[src/rtl/exec_unit_dtypes.sv]
// Shared execution-unit datatypes: icon address/channel types and the fetch-controller state encoding.
package exec_unit_dtypes;

   localparam int ICON_ADDR_WIDTH = 8;
   localparam int DATA_WIDTH      = 16;

   typedef logic [ICON_ADDR_WIDTH-1:0] type_icon_addr;

   typedef struct packed {
      type_icon_addr         addr;
      logic [DATA_WIDTH-1:0] data;
      logic                  valid;
   } type_icon_channel;

   typedef struct packed {
      logic ready;
   } type_icon_rx_channel;

   typedef enum logic [1:0] {
      IFS_IDLE,
      IFS_READ,
      IFS_WRITE
   } type_icon_fetch_state;

endpackage

[src/rtl/icon_fetch_ctrl_fifo.sv]
// Circular address FIFO for icon_fetch_ctrl. With ICON_FETCH_DUP_FILTER_EN it also
// reports, per entry, whether a live entry holds the compare address.
module icon_fetch_fifo
   import exec_unit_dtypes::*;
#(
   parameter int DEPTH = 4
) (
   input  logic                clk,
   input  logic                reset_n,
   input  logic                push,
   input  type_icon_addr       push_addr,
   input  logic                pop,
`ifdef ICON_FETCH_DUP_FILTER_EN
   input  type_icon_addr       cmp_addr,
   output logic [DEPTH-1:0]    match,
`endif
   output type_icon_addr       head_addr,
   output logic                full,
   output logic                empty
);

   localparam int PW = $clog2(DEPTH);
   localparam int CW = PW + 1;

   type_icon_addr   mem_q [DEPTH];
   type_icon_addr   mem_d [DEPTH];
   logic [PW-1:0]   wr_ptr_q, wr_ptr_d;
   logic [PW-1:0]   rd_ptr_q, rd_ptr_d;
   logic [CW-1:0]   count_q, count_d;

   always_comb begin
      mem_d    = mem_q;
      wr_ptr_d = wr_ptr_q;
      rd_ptr_d = rd_ptr_q;
      count_d  = count_q;
      if (push) begin
         mem_d[wr_ptr_q] = push_addr;
         wr_ptr_d        = wr_ptr_q + 1'b1;
      end
      if (pop) begin
         rd_ptr_d = rd_ptr_q + 1'b1;
      end
      case ({push, pop})
         2'b10:   count_d = count_q + 1'b1;
         2'b01:   count_d = count_q - 1'b1;
         default: count_d = count_q;
      endcase
   end

   always_ff @(posedge clk or negedge reset_n) begin
      if (!reset_n) begin
         for (int i = 0; i < DEPTH; i++) begin
            mem_q[i] <= '0;
         end
         wr_ptr_q <= '0;
         rd_ptr_q <= '0;
         count_q  <= '0;
      end else begin
         mem_q    <= mem_d;
         wr_ptr_q <= wr_ptr_d;
         rd_ptr_q <= rd_ptr_d;
         count_q  <= count_d;
      end
   end

   assign head_addr = mem_q[rd_ptr_q];
   assign full      = (count_q == CW'(DEPTH));
   assign empty     = (count_q == '0);

`ifdef ICON_FETCH_DUP_FILTER_EN
   // An entry is live when its distance from the read pointer is below the fill count.
   always_comb begin
      match = '0;
      for (int i = 0; i < DEPTH; i++) begin
         match[i] = ({1'b0, PW'(i) - rd_ptr_q} < count_q) && (mem_q[i] == cmp_addr);
      end
   end
`endif

endmodule

[src/rtl/icon_fetch_ctrl.sv]
// Interconnect fetch initiator: polls a producer TX buffer for queued operand addresses and
// forwards hits to the consumer write channel. Optional feature: ICON_FETCH_DUP_FILTER_EN.
//
// state     | meaning
// IFS_IDLE  | waiting for a queued request; pops the head when one is present
// IFS_READ  | strobing rd_ready for cur_addr until rd_valid or the poll limit
// IFS_WRITE | presenting {cur_addr, data_q} on wr until wr_rx.ready
module icon_fetch_ctrl
   import exec_unit_dtypes::*;
#(
   parameter int REQ_DEPTH = 4,
   parameter int MAX_POLL  = 15
) (
   input  logic                  clk,
   input  logic                  reset_n,
   input  logic                  req_valid,
   output logic                  req_ready,
   input  type_icon_addr         req_addr,
   output type_icon_addr         rd_addr,
   output logic                  rd_ready,
   input  logic [DATA_WIDTH-1:0] rd_data,
   input  logic                  rd_valid,
   output type_icon_channel      wr,
   input  type_icon_rx_channel   wr_rx,
   output logic                  busy,
   output logic                  timeout,
   output logic                  dup_drop
);

   localparam int              PCW       = $clog2(MAX_POLL + 1);
   localparam logic [PCW-1:0]  POLL_LAST = PCW'(MAX_POLL);

   type_icon_fetch_state  state_q, state_d;
   logic [PCW-1:0]        poll_q, poll_d;
   type_icon_addr         cur_addr_q, cur_addr_d;
   logic [DATA_WIDTH-1:0] data_q, data_d;

   logic          fifo_push, fifo_pop, fifo_full, fifo_empty;
   type_icon_addr fifo_push_addr, fifo_head;
   logic          requeue_now, req_fire, is_dup;

`ifdef ICON_FETCH_DUP_FILTER_EN
   logic [REQ_DEPTH-1:0] fifo_match;
   assign is_dup   = (|fifo_match) | ((state_q != IFS_IDLE) & (cur_addr_q == req_addr));
   assign dup_drop = req_fire & is_dup;
`else
   assign is_dup   = 1'b0;
   assign dup_drop = 1'b0;
`endif

   // Requeue owns the FIFO write port for its cycle, so the external request is stalled.
   assign requeue_now    = (state_q == IFS_READ) & ~rd_valid & (poll_q == POLL_LAST) & ~fifo_full;
   assign req_ready      = ~fifo_full & ~requeue_now;
   assign req_fire       = req_valid & req_ready;
   assign fifo_push      = (req_fire & ~is_dup) | requeue_now;
   assign fifo_push_addr = requeue_now ? cur_addr_q : req_addr;
   assign fifo_pop       = (state_q == IFS_IDLE) & ~fifo_empty;
   assign timeout        = requeue_now;
   assign busy           = (state_q != IFS_IDLE) | ~fifo_empty;

   icon_fetch_fifo #(
      .DEPTH (REQ_DEPTH)
   ) u_fifo (
      .clk       (clk),
      .reset_n   (reset_n),
      .push      (fifo_push),
      .push_addr (fifo_push_addr),
      .pop       (fifo_pop),
`ifdef ICON_FETCH_DUP_FILTER_EN
      .cmp_addr  (req_addr),
      .match     (fifo_match),
`endif
      .head_addr (fifo_head),
      .full      (fifo_full),
      .empty     (fifo_empty)
   );

   always_comb begin
      state_d    = state_q;
      poll_d     = poll_q;
      cur_addr_d = cur_addr_q;
      data_d     = data_q;
      rd_ready   = 1'b0;
      rd_addr    = '0;
      wr         = '0;
      unique case (state_q)
         IFS_IDLE: begin
            if (!fifo_empty) begin
               cur_addr_d = fifo_head;
               poll_d     = '0;
               state_d    = IFS_READ;
            end
         end
         IFS_READ: begin
            rd_ready = 1'b1;
            rd_addr  = cur_addr_q;
            if (rd_valid) begin
               data_d  = rd_data;
               state_d = IFS_WRITE;
            end else if (poll_q != POLL_LAST) begin
               poll_d = poll_q + 1'b1;
            end else if (!fifo_full) begin
               state_d = IFS_IDLE;
            end else begin
               // Nowhere to requeue: restart the poll window on the same address.
               poll_d = '0;
            end
         end
         IFS_WRITE: begin
            wr.valid = 1'b1;
            wr.addr  = cur_addr_q;
            wr.data  = data_q;
            if (wr_rx.ready) begin
               state_d = IFS_IDLE;
            end
         end
         default: state_d = IFS_IDLE;
      endcase
   end

   always_ff @(posedge clk or negedge reset_n) begin
      if (!reset_n) begin
         state_q    <= IFS_IDLE;
         poll_q     <= '0;
         cur_addr_q <= '0;
         data_q     <= '0;
      end else begin
         state_q    <= state_d;
         poll_q     <= poll_d;
         cur_addr_q <= cur_addr_d;
         data_q     <= data_d;
      end
   end

endmodule

[config.mk]
export PLATFORM = asap7
export DESIGN_NAME = icon_fetch_ctrl
export DESIGN_NICKNAME = d
export VERILOG_FILES = /design/src/rtl/exec_unit_dtypes.sv /design/src/rtl/icon_fetch_ctrl_fifo.sv /design/src/rtl/icon_fetch_ctrl.sv
export SDC_FILE = /design/constraint.sdc
export NUM_CORES = 1
export LEC_CHECK = 0
export BUFFER_PORTS_ARGS = -buffer_cell BUFx3_ASAP7_75t_R
export CAP_MARGIN = 30
export CORE_AREA = 1.2 1.2 11.8 12
export CORNER = BC
export CTS_CLUSTER_SIZE = 8
export DETAILED_ROUTE_END_ITERATION = 8
export DIE_AREA = 0 0 13 13.2
export PLACE_DENSITY = 0.75
export SLEW_MARGIN = 20
export SYNTH_ARGS = -nofsm -noshare
export SYNTH_HDL_FRONTEND = slang
export SYNTH_SLANG_ARGS = --single-unit
[constraint.sdc]
# times in ps, capacitances in fF
create_clock -name clk -period 285 [get_ports clk]
set_input_delay 42.75 -clock clk [delete_from_list [all_inputs] [get_ports clk]]
set_output_delay 42.75 -clock clk [all_outputs]
set_load 5 [all_outputs]
# After elaboration in Yosys (flattened, before gate mapping)
# Cells that the tools add are included.
[totals]
register_bits = 69
latch_bits = 0
ramBits = 0
mem_bits_ro = 0
input_bits = 29
out_inout_bits = 38
wordCells = 78
n_memories = 0
[classes]
add_sub_neg = 5
mul = 0
n_div = 0
magnitude_cmp = 3
n_eq_ne = 13
shifts = 0
n_mux = 22
n_bitwise = 14
n_reduce_logical = 10
[op_table]
columns = ["op", "count"]
rows = [
  ["two-way mux 8 bit", 5],
  ["bitwise mux 32 bit", 1],
  ["two-way mux 25 bit", 1],
  ["binary-select mux 8 bit (select 2 bit)", 1],
  ["demux 8 bit (select 2 bit)", 1],
  ["two-way mux 4 bit", 4],
  ["two-way mux 2 bit", 5],
  ["case mux 4 bit (2 select lines)", 1],
  ["AND reduction 4 bit", 2],
  ["AND 1 bit", 6],
  [">= comparator 3 bit, second input constant", 2],
  ["!= test 2 bit, second input constant", 3],
  ["!= test 3 bit, second input constant", 2],
  ["inverter 2 -> 3 bit", 2],
  ["case mux 2 bit (3 select lines)", 1],
  ["case mux 3 bit (2 select lines)", 1],
  ["nonzero test 2 bit", 3],
  ["adder 2 x 1 -> 2 bit, second input constant", 2],
  ["adder 4 x 1 -> 4 bit, second input constant", 1],
  ["== test 2 x 1 -> 1 bit, second input constant", 2],
  ["== test 2 bit, second input constant", 2],
  ["== test 4 bit, second input constant", 1],
  ["!= test 4 bit, second input constant", 1],
  ["inverter 1 bit", 4],
  ["other kinds (11)", 13],
]

# Logic depth before layout (Yosys ltp)
# Gate-level depths: netlist of run 1.
[depth]
depth_word = 10
ltp_mapped = 8
depth_no_buf = 5

# By module
# Synthesis of run 1 repeated with hierarchy kept, for this count alone.
[hier_totals]
cells_unflattened = 389
hier_area_um2 = 55.535
[modules_own_cells]
columns = ["module", "instances", "cells_each", "area_each_um2", "seq_area_each_um2"]
rows = [
  ["icon_fetch_fifo", 1, 204, 30.035, 14.784],
  ["icon_fetch_ctrl", 1, 185, 25.500, 11.372],
]

# Least setup slack after synthesis of run 1
# OpenSTA, ideal clock, no wires.
[synth_timing]
path_kind = "reg-to-reg"
start = "reg poll_q[0]"
end = "reg u_fifo.mem_q[3] (netlist name)"
setup_time_ps = 14.7
arrival_ps = 197.5
required_time_ps = 270.3
slack_ps = 72.9
path_stages_with_launch = 8
path_buffers = 2
period_less_slack_ps = 212.1
path_cell_list = "DFFASRHQNx1 > OR4x1 > OR4x2 > AO221x1 > BUFx6f > BUFx12f > NAND2x2 > OA21x2"
[synth_via]
elab_chain_len = 7
word_cells_on_any_way = 9
classes_between = "eq/ne: 1; mux: 2; bitwise: 6"
[synth_lines]
columns = ["item", "line_no", "rtl"]
rows = [
  ["from (decl)", "icon_fetch_ctrl.sv:34", "logic [PCW-1:0] poll_q, poll_d;"],
  ["from (signal assigned)", "icon_fetch_ctrl.sv:129", "poll_q <= poll_d;"],
  ["== test 4 bit *", "icon_fetch_ctrl.sv:52", "assign requeue_now = (state_q == IFS_READ) & ~rd_valid & (poll_q == POLL_LAST) & ~fifo_full;"],
  ["AND 1 bit * (2 in a row)", "icon_fetch_ctrl.sv:52", ""],
  ["inverter 1 bit", "icon_fetch_ctrl.sv:53", "assign req_ready = ~fifo_full & ~requeue_now;"],
  ["AND 1 bit", "icon_fetch_ctrl.sv:53", ""],
  ["AND 1 bit", "icon_fetch_ctrl.sv:54", "assign req_fire = req_valid & req_ready;"],
  ["OR 1 bit", "icon_fetch_ctrl.sv:55", "assign fifo_push = (req_fire & ~is_dup) | requeue_now;"],
  ["to (signal assigned)", "icon_fetch_ctrl_fifo.sv:59", "mem_q <= mem_d;"],
  ["to (decl)", "icon_fetch_ctrl_fifo.sv:25", "type_icon_addr mem_q [DEPTH];"],
]
# Every way passes the cells marked *; elsewhere a longest branch is shown, timed or not.
# A chain may end at the register's enable or synchronous reset.

# Worst setup path in the final report of run 1
[layout_timing]
start = "reg poll_q[1]"
end = "out req_ready"
[layout_via]
elab_chain_len = 5
[layout_lines]
columns = ["item", "line_no", "rtl"]
rows = [
  ["== test 4 bit", "icon_fetch_ctrl.sv:52", ""],
  ["AND 1 bit (2 in a row)", "icon_fetch_ctrl.sv:52", ""],
  ["inverter 1 bit", "icon_fetch_ctrl.sv:53", ""],
  ["AND 1 bit", "icon_fetch_ctrl.sv:53", ""],
  ["to (decl)", "icon_fetch_ctrl.sv:17", "output logic req_ready,"],
]
# No other way between the ends.

==> results of run 1 <==
worst reg2reg max path, delay by kind of cell, from the launching register on:
kind	cells	stage delay, ps
AO/OA/AOI/OAI	2	79
flip-flops	1	54
AND/OR/NAND/NOR	3	97
synthesized netlist by cell type:
cell type / instances / share of area, %
TIELOx1: 1 / 0.079
OAI21x1: 4 / 0.85
AND2x4: 1 / 0.26
OA21x2: 40 / 7.4
BUFx12f: 4 / 1.9
BUFx2: 17 / 2.2
BUFx6f: 4 / 1.1
BUFx4f: 1 / 0.21
AO21x1: 35 / 5.6
DFFASRHQNx1: 69 / 47
INVx1: 25 / 2.0
OR4x2: 1 / 0.21
OA211x2: 4 / 0.85
OR2x2: 2 / 0.32
AND3x1: 20 / 3.2
TIEHIx1: 1 / 0.079
OR3x1: 1 / 0.16
AND4x1: 9 / 1.7
NAND2x2: 1 / 0.26
XOR2x2: 1 / 0.29
AO221x1: 11 / 2.9
BUFx3: 2 / 0.32
OR4x1: 3 / 0.56
NOR2x1: 36 / 5.7
NAND2x1: 52 / 8.3
NOR2x2: 1 / 0.26
OA22x2: 1 / 0.26
AND2x2: 12 / 1.9
XNOR2x2: 5 / 1.5
AOI21x1: 11 / 2.3
state kept, by name, indices dropped and copies added, names as in the netlist:
register and cells:
u_fifo.wr_ptr_q 2, state_q 2, poll_q 4, u_fifo.count_q 3, cur_addr_q 8, data_q 16, u_fifo.mem_q 32, u_fifo.rd_ptr_q 2
logic make-up after synthesis:
| logic type | count (synthesis) | synth area share, % |
|---|---|---|
| AND/OR/NAND/NOR | 139 | 22.75 |
| AO/OA/AOI/OAI | 106 | 20.16 |
| flip-flops | 69 | 47.46 |
| buffers and inverters | 53 | 7.725 |
| XOR/XNOR | 6 | 1.746 |
| other | 2 | 0.1587 |
metal layers:
layer | share of wire, % | routed length (um) | vias to the layer above
M1 | - | - | 1464
M2 | 36 | 410 | 2156
M3 | 49 | 552 | 277
M4 | 11 | 130 | 52
M5 | 3.8 | 43 | 0
M6 | 0 | 0 | 0
M7 | 0 | 0 | -
where the power goes:
group	switching, W	internal (W)	total [W]	leakage, nW
registers	0.000165	0.000635	0.000800	8.17
clock network	0.000140	0.0000772	0.000217	0.930
logic	0.000588	0.000552	0.00114	24.0
total	0.000893	0.00126	0.00216	33.1
cell type report:
class	count	area (um2)	area share, %
Tap cell	78	2.274	3.420
Multi-Input combinational cell	251	24.64	37.05
Clock buffer	10	0.8894	1.337
Sequential cell	69	26.16	39.33
Timing Repair Buffer	90	7.961	11.97
Clock inverter	5	0.4228	0.6358
Inverter	25	1.094	1.644
Tie cell	70	3.062	4.604
how the worst min path moves through the flow:
stage | startpoint | endpoint | cells after the start
final | rd_data[0] | data_q[0] | 2
after CTS | rd_data[13] | data_q[13] | 2
after global routing | rd_data[1] | data_q[1] | 2
after detailed placement | cur_addr_q[7] | cur_addr_q[7] | 1
after global placement | cur_addr_q[7] | cur_addr_q[7] | 1
after floorplan | reset_n | cur_addr_q[0] | 0
repair_timing:
action                     CTS  global route
hold endpoints to repair     5             9
resized for setup            1             1
hold buffers                 1             9
setup buffers                1             5
pin swaps                    0             0
setup endpoints to repair    1             2
metrics by stage:
stage | instances | utilization [%] | worst slack (ps) | cell area, um2 | hold WS, ps
floorplan | 443 | - | 72.87 | 58.09 | 25.85
global placement | 566 | 57.34 | 50.25 | 63.58 | 38.97
detailed placement | 567 | 57.63 | 45.74 | 63.90 | 40.53
CTS | 584 | 58.97 | 1.264 | 65.39 | 2.545
global route | 598 | 59.97 | 0.9871 | 66.50 | 0.2882
finish | 598 | 59.97 | 9.987 | 66.50 | 4.346
==> results.json, run 1 <==
{
  "wire_per_inst_um": 1.900,
  "cp_max_fo": 10,
  "drc": 0,
  "status": "finished clean",
  "die_height_um": 13.20,
  "vias": 3949,
  "htree_levels": 3,
  "worstPathArrival_ps": 232,
  "grtUsagem2_pct": 19.42,
  "rsz0062_at_grt": "no",
  "ys_warn_count": 1,
  "final_hold_viol_count": 0,
  "num_rows": 39,
  "clk_pin_slew_ps": 26,
  "tightest_slew_ps": 127.9,
  "relSlewSlack_pct": 60.03,
  "fin_crit_ps": 275.0,
  "reg2reg_to": "u_fifo.mem_q[13]",
  "drive_gt1_share_pct": 33.85,
  "cts_sinks": 69,
  "r2r.worst_path.cells": 5,
  "insertion_delay_ps": 48,
  "grt_pass1_wl_um": 1824,
  "critPathMaxStageDelay_ps": 54,
  "maxCapViolCount": 0,
  "critical_path.top_delay_family": "simple AND/OR/NAND/NOR gates",
  "irDropWorstVdd_mv": 12.33,
  "m3_usage_pct": 15.50,
  "drt_iter0_drc": 95,
  "critPathLaunch": "poll_q[1]",
  "synthesis.area_um2": 55.11,
  "cp.depth": 5,
  "timing.rr.start": "poll_q[1]",
  "start_util_pct": 49.70,
  "fmax_mhz": 3636,
  "diodes": 0,
  "critPathCapture": "req_ready",
  "final_common_cell": "BUFx3",
  "p_leak_nw": 33.05,
  "worst-path-buf-inv": 1,
  "final_net_count": 545,
  "tns_ps": 0,
  "die_x_um": 13,
  "syn_to_final_growth_pct": 20.66,
  "critPathCaptureType": "output port",
  "grt_most_used_layer": "M2",
  "ant_nets": 0,
  "power_w": 0.002157,
  "cts_buffers": 9,
  "ff2ff_setup_slack_ps": 42,
  "cp_data_required_time_ps": 242,
  "fillCellCount": 574,
  "fin_crit_sh_pct": 96.50,
  "gr-usage-all-layers_pct": 8.213,
  "clockRootBuffer": "BUFx2",
  "syn_avg_cell_area_um2": 0.1470,
  "slowest_stage": "DFFASRHQNx1",
  "fin_skew_ps": 4.662,
  "tritoncts": "built",
  "grt_overflow": 0,
  "min-delay-path-class": "in2reg",
  "wirelength_um": 1136,
  "critical_path_class": "reg2out",
  "final_cell_mix": "BUFx3, DFFASRHQNx1, TIEHIx1, NAND2x1, OA21x2",
  "worstSetupStartpointType": "flop",
  "gp_congestion": 0.5492,
  "routed_via_density": 6.604,
  "finalSetupViolCount": 0,
  "drtPass1Iterations": 6,
  "maxSlewViolCount": 0,
  "fp.dieArea_um2": 171.6,
  "grt_use_m4_pct": 2.935,
  "num_io_pins": 67,
  "p_per_area_nw_per_um2": 32440,
  "synthCells": 375,
  "yosysSeqAreaShare_pct": 47.46,
  "port_buffers": 65,
  "core_area_um2": 110.9,
  "grt_pass1_vias": 3626,
  "cp_cell_sequence": "OR4x1 > OR3x2 > NOR2x2 > NOR2x1 > BUFx3",
  "synth_seq_cells": 69,
  "cts_buffer_depth": 2,
  "synth.distinct_cells": 30,
  "grt_max_degree": 42,
  "hpwl_um": 798.3
}
Note: power is estimated with default switching activity, not from simulation.
==> run 2: changes to the inputs <==
Settings changed: ABC_AREA set to 1, CORE_AREA 1.2 1.2 11.8 12 to 1.2 1.2 12.2 12.4, DIE_AREA 0 0 13 13.2 to 0 0 13.4 13.6, PLACE_DENSITY 0.75 to 0.74.
==> run 2 against run 1 <==
Via count rose by 5.0%. Setup slack better by 18 ps. Die area grew 6.2%. Final area is 5.7% higher. Critical path depth is 3 higher. Count of clock-buffer cells in the layout up 4. Total power grew 2.3%. Clock skew down 1.3 ps. Flip-flop and latch count stayed put. First-iteration DRC count up 80%. Wire length grew 0.35%. Hold slack improved by 6.1 ps.
==> results.json, run 2 <==
{
  "synth_seq_cells": 69,
  "gp_congestion": 0.5655,
  "tns_ps": 0,
  "maxCapViolCount": 0,
  "syn_to_final_growth_pct": 19.86,
  "rsz0062_at_grt": "no",
  "m4_length_um": 131,
  "slowest_stage": "DFFASRHQNx1",
  "final_core_util_pct": 59.68,
  "num_io_pins": 67,
  "p_leak_nw": 34.48,
  "yosysTopAreaCell": "DFFASRHQNx1",
  "cp_cell_sequence": "NAND2x2 > NOR2x2 > NOR2x2 > AOI21x1 > NOR2x2 > NAND2x2 > NAND2x1 > OAI21x1",
  "final_cell_mix": "BUFx3, DFFASRHQNx1, TIEHIx1, INVx1, AND3x1",
  "multi_input_area_um2": 27.16,
  "synth-main-ff-cell": "DFFASRHQNx1",
  "start_util_pct": 49.79,
  "cts_sinks": 69,
  "synth_common_cells": "DFFASRHQNx1, INVx1, AND3x1",
  "fin_crit_ps": 257.1,
  "drive_gt1_share_pct": 24.03,
  "drt_iter0_drc": 171,
  "critPathCaptureType": "flop",
  "reg2reg_to": "u_fifo.mem_q[20]",
  "critical_path_class": "reg2reg",
  "drtPass1Iterations": 4,
  "routed_via_density": 6.420,
  "insertion_delay_ps": 47,
  "fin_crit_sh_pct": 90.23,
  "status": "finished clean",
  "tritoncts": "built",
  "synth_most_common_cell": "DFFASRHQNx1",
  "p_per_area_nw_per_um2": 31380,
  "regArea_um2": 26.16,
  "critPathMaxStageDelay_ps": 53,
  "drt-m2-wl_um": 448,
  "ant_nets": 0,
  "drc": 0,
  "worst-path-buf-inv": 0,
  "tightest_slew_ps": 87.34,
  "final_common_cell": "BUFx3",
  "fillCellCount": 631,
  "fmax_mhz": 3889,
  "clockRootBuffer": "BUFx4",
  "synthTopCellsByArea": "DFFASRHQNx1, AND3x1, AO21x1",
  "worstSetupStartpointType": "flop",
  "grt_max_degree": 40,
  "cts_resized": 0,
  "grt_pass1_vias": 3737,
  "relSlewSlack_pct": 72.71,
  "cts_buffers": 9,
  "irDropWorstVdd_mv": 11.61,
  "vias": 4147,
  "ff2ff_setup_slack_ps": 28,
  "worst_hold_slack_ps": 10.47,
  "r2r.worst_path.cells": 8,
  "worstPathArrival_ps": 290,
  "num_rows": 40,
  "cp_data_required_time_ps": 318,
  "die_height_um": 13.60,
  "gr-usage-all-layers_pct": 7.896,
  "maxSlewViolCount": 0,
  "yosys.area.top_type_share_pct": 44.59,
  "syn_avg_cell_area_um2": 0.1355,
  "yosysSeqAreaShare_pct": 44.59,
  "route.m3.wl_um": 502,
  "cp_max_fo": 16,
  "diodes": 0,
  "grt_pass1_wl_um": 1854,
  "clk_pin_slew_ps": 15,
  "synthesis.area_um2": 58.66,
  "fp.dieArea_um2": 182.2,
  "synthCells": 433,
  "wirelength_um": 1140,
  "top_regs": "u_fifo.mem_q x32, data_q x16, cur_addr_q x8",
  "final_hold_viol_count": 0,
  "path_common_cell": "NOR2x2",
  "wire_per_inst_um": 1.765,
  "timing.rr.start": "u_fifo.count_q[1]",
  "critical_path.top_delay_family": "simple AND/OR/NAND/NOR gates",
  "htree_levels": 3,
  "fin_skew_ps": 3.312,
  "async_reset_ff_share_pct": 100.0,
  "final_net_count": 592,
  "die_x_um": 13.40,
  "hpwl_um": 880.1,
  "port_buffers": 65,
  "top_register": "u_fifo.mem_q",
  "largest_register_ff_count": 32,
  "ys_warn_count": 1,
  "min-delay-path-class": "in2async",
  "finalSetupViolCount": 0,
  "core_area_um2": 117.8,
  "grt_overflow": 0,
  "cts_buffer_depth": 2,
  "synth.distinct_cells": 29
}
[run 2: report_power, final]
part | internal [W] | switching [W] | total [W]
clock | 0.000158 | 0.000119 | 0.000277
combinational | 0.000495 | 0.000682 | 0.00118
sequential | 0.000615 | 0.000137 | 0.000752
[run 2: routing by layer]
layer	part of all wire [%]	vias up	track usage (%)
M7	0	-	0
M6	0	0	0
M5	5.1	0	2.978
M4	11	53	2.569
M3	44	289	13.84
M2	39	2237	19.71
M1	-	1568	-
[run 2: timing repair]
action	in CTS	in global routing
hold buffers	0	1
endpoints found under the hold margin	0	3
setup endpoints to repair	0	1
setup buffers	0	1
[run 2: worst max-delay path by stage]
stage	startpoint	to	cells after the start
finish	u_fifo.count_q[1]	u_fifo.mem_q[20]	8
global route	u_fifo.count_q[1]	u_fifo.mem_q[21]	8
CTS	u_fifo.count_q[1]	req_ready	7
detailed placement	rd_valid	u_fifo.mem_q[20]	8
global placement	rd_valid	u_fifo.mem_q[18]	8
floorplan	u_fifo.count_q[0]	req_ready	7
[run 2: final cells by class]
cell class	instances	area share, %
multi-input combinational	269	38.64
clock buffer	14	2.572
inverter	70	4.397
timing repair buffer	74	9.519
tie	70	4.355
tap	80	3.318
sequential	69	37.20
[run 2: worst register-to-register path, stage by stage, from the launching register on]
cell and delay (ps):
DFFASRHQNx1 53, NAND2x2 15, NOR2x2 15, NOR2x2 16, AOI21x1 34, NOR2x2 34, NAND2x2 47, NAND2x1 19
OAI21x1 9
[run 2: cell families after synthesis]
group	Yosys count	synth area share [%]
compound gates	100	17.50
flops	69	44.59
xor+xnor	5	1.367
simple gates	164	27.44
buf+inv	93	8.949
other cells	2	0.1491
[run 2: stage by stage]
stage | setup slack, ps | total power [W] | area [um2] | cells
after floorplan | 51.60 | 0.001776 | 61.63 | 501
after global placement | 36.21 | 0.001918 | 68.02 | 629
after detailed placement | 32.36 | 0.001938 | 68.34 | 630
after CTS | 7.901 | 0.002211 | 70.14 | 644
after global routing | 20.96 | 0.002288 | 70.30 | 646
final | 27.86 | 0.002206 | 70.30 | 646
==> run 3: changes to the inputs <==
Settings changed: BUFFER_PORTS_ARGS -buffer_cell BUFx3_ASAP7_75t_R to -buffer_cell BUFx2_ASAP7_75t_R.
==> run 3 against run 2 <==
Die area is the same. Setup slack worse by 9.4 ps. Wire length grew 0.79%. Clock power increased by 3%. Maximum frequency shrank 3.5%. Critical path depth shrank 1. Via count rose by 1.5%. Count of clock-buffer cells in the layout shrank 1. Sequential power about the same. Final area down 1.6%. Critical path type is now reg2out. Critical endpoint is now req_ready.
==> results.json, run 3 (synthesis results as in run 2) <==
{
  "stdcell_count": 646,
  "wire_per_inst_um": 1.779,
  "final_hold_viol_count": 0,
  "fin_skew_ps": 3.392,
  "htree_levels": 3,
  "irDropWorstVdd_mv": 11.51,
  "cts_resized": 0,
  "hpwl_um": 872.7,
  "num_io_pins": 67,
  "cts_hold_buf": 0,
  "maxCapViolCount": 0,
  "cts_sinks": 69,
  "fin_crit_sh_pct": 93.52,
  "maxSlewViolCount": 0,
  "routed_via_density": 6.519,
  "status": "finished clean",
  "cp_data_required_time_ps": 242,
  "fin_crit_ps": 266.5,
  "drt_iter0_drc": 128,
  "place_inst": 631,
  "final_net_count": 591,
  "syn_to_final_growth_pct": 17.97,
  "tightest_slew_ps": 140.9,
  "p_leak_nw": 32.54,
  "ant_nets": 0,
  "insertion_delay_ps": 47,
  "top_register": "u_fifo.mem_q",
  "worstSetupStartpointType": "flop",
  "cp_max_fo": 11,
  "postCtsSetupRepairBufs": 0,
  "start_util_pct": 49.79,
  "final_cell_mix": "DFFASRHQNx1, TIEHIx1, INVx1, BUFx2, AND3x1",
  "drive_gt1_share_pct": 24.03,
  "tns_ps": 0,
  "drtPass1Iterations": 4,
  "finalSetupViolCount": 0,
  "cts_buffer_depth": 2,
  "diodes": 0,
  "clk_pin_slew_ps": 17,
  "drc": 0,
  "top_regs": "u_fifo.mem_q x32, data_q x16, cur_addr_q x8",
  "tritoncts": "built",
  "cts_buffers": 9,
  "fp.dieArea_um2": 182.2,
  "critPathCaptureType": "output port",
  "gp_congestion": 0.5656,
  "critical_path_class": "reg2out",
  "num_rows": 40,
  "relSlewSlack_pct": 55.96,
  "wirelength_um": 1149,
  "vias": 4211,
  "worstPathArrival_ps": 224,
  "p_per_area_nw_per_um2": 31680,
  "clockRootBuffer": "BUFx4",
  "gr-usage-all-layers_pct": 8.013,
  "core_area_um2": 117.8,
  "die_height_um": 13.60,
  "port_buffers": 65,
  "min-delay-path-class": "in2async",
  "fmax_mhz": 3752,
  "largest_register_ff_count": 32,
  "grt_overflow": 0,
  "grt_max_degree": 41,
  "grt_pass1_wl_um": 1883,
  "grt_pass1_vias": 3759,
  "rsz0062_at_grt": "no",
  "die_x_um": 13.40
}
-- run 3: where the power goes --
part | total (W) | leakage, nW | switching, W | internal [W]
clock network | 0.000286 | 1.56 | 0.000129 | 0.000157
registers | 0.000753 | 7.86 | 0.000138 | 0.000614
logic | 0.00115 | 23.1 | 0.000680 | 0.000473
-- run 3: final timing paths --
kind,startpoint,to,slack (ps),cells after the start
setup / recovery,u_fifo.count_q[0],req_ready,18,7
hold / removal,reset_n,cur_addr_q[0],14,1
setup reg to reg,u_fifo.count_q[1],u_fifo.mem_q[21],27,8
hold reg to reg,data_q[6],data_q[6],48,2
max in group asynchronous,reset_n,u_fifo.mem_q[25],198,2
min in group clk,wr_rx,state_q[1],14,3
-- run 3: metrics by stage --
stage | instance area (um2) | total power (W) | setup slack [ps] | hold slack (ps) | utilization, %
after floorplan | 61.63 | 0.001776 | 51.60 | 25.85 | -
after global placement | 67.30 | 0.001896 | 27.38 | 46.97 | 57.13
after detailed placement | 67.30 | 0.001913 | 23.98 | 47.48 | 57.13
after CTS | 69.20 | 0.002195 | 16.98 | 12.94 | 58.74
after global routing | 69.20 | 0.002276 | 7.947 | 10.67 | 58.74
final | 69.20 | 0.002192 | 18.47 | 13.91 | 58.74
-- run 3: cell type report --
cell class / instances / area, um2
Timing Repair Buffer: 73 / 5.497
Inverter: 70 / 3.091
Clock inverter: 2 / 0.1604
Multi-Input combinational cell: 269 / 27.16
Tap cell: 80 / 2.333
Clock buffer: 13 / 1.735
Tie cell: 70 / 3.062
Fill cell: 623 / 48.61
Sequential cell: 69 / 26.16
-- run 3: layer usage --
metal,global-route usage [%],wire [um],up-vias
M2,20.99,465,2311
M1,-,-,1567
M3,13.82,512,291
M4,2.111,124,42
M6,0,0,0
M7,0,0,-
M5,2.705,46,0
-- run 3: worst max-delay path, stage by stage (launching register included) --
cell	delay [ps]
DFFASRHQNx1	54
NAND2x2	20
NOR2x2	15
NOR2x2	15
NAND2x2	20
INVx1	18
NOR2x1	11
BUFx2	21
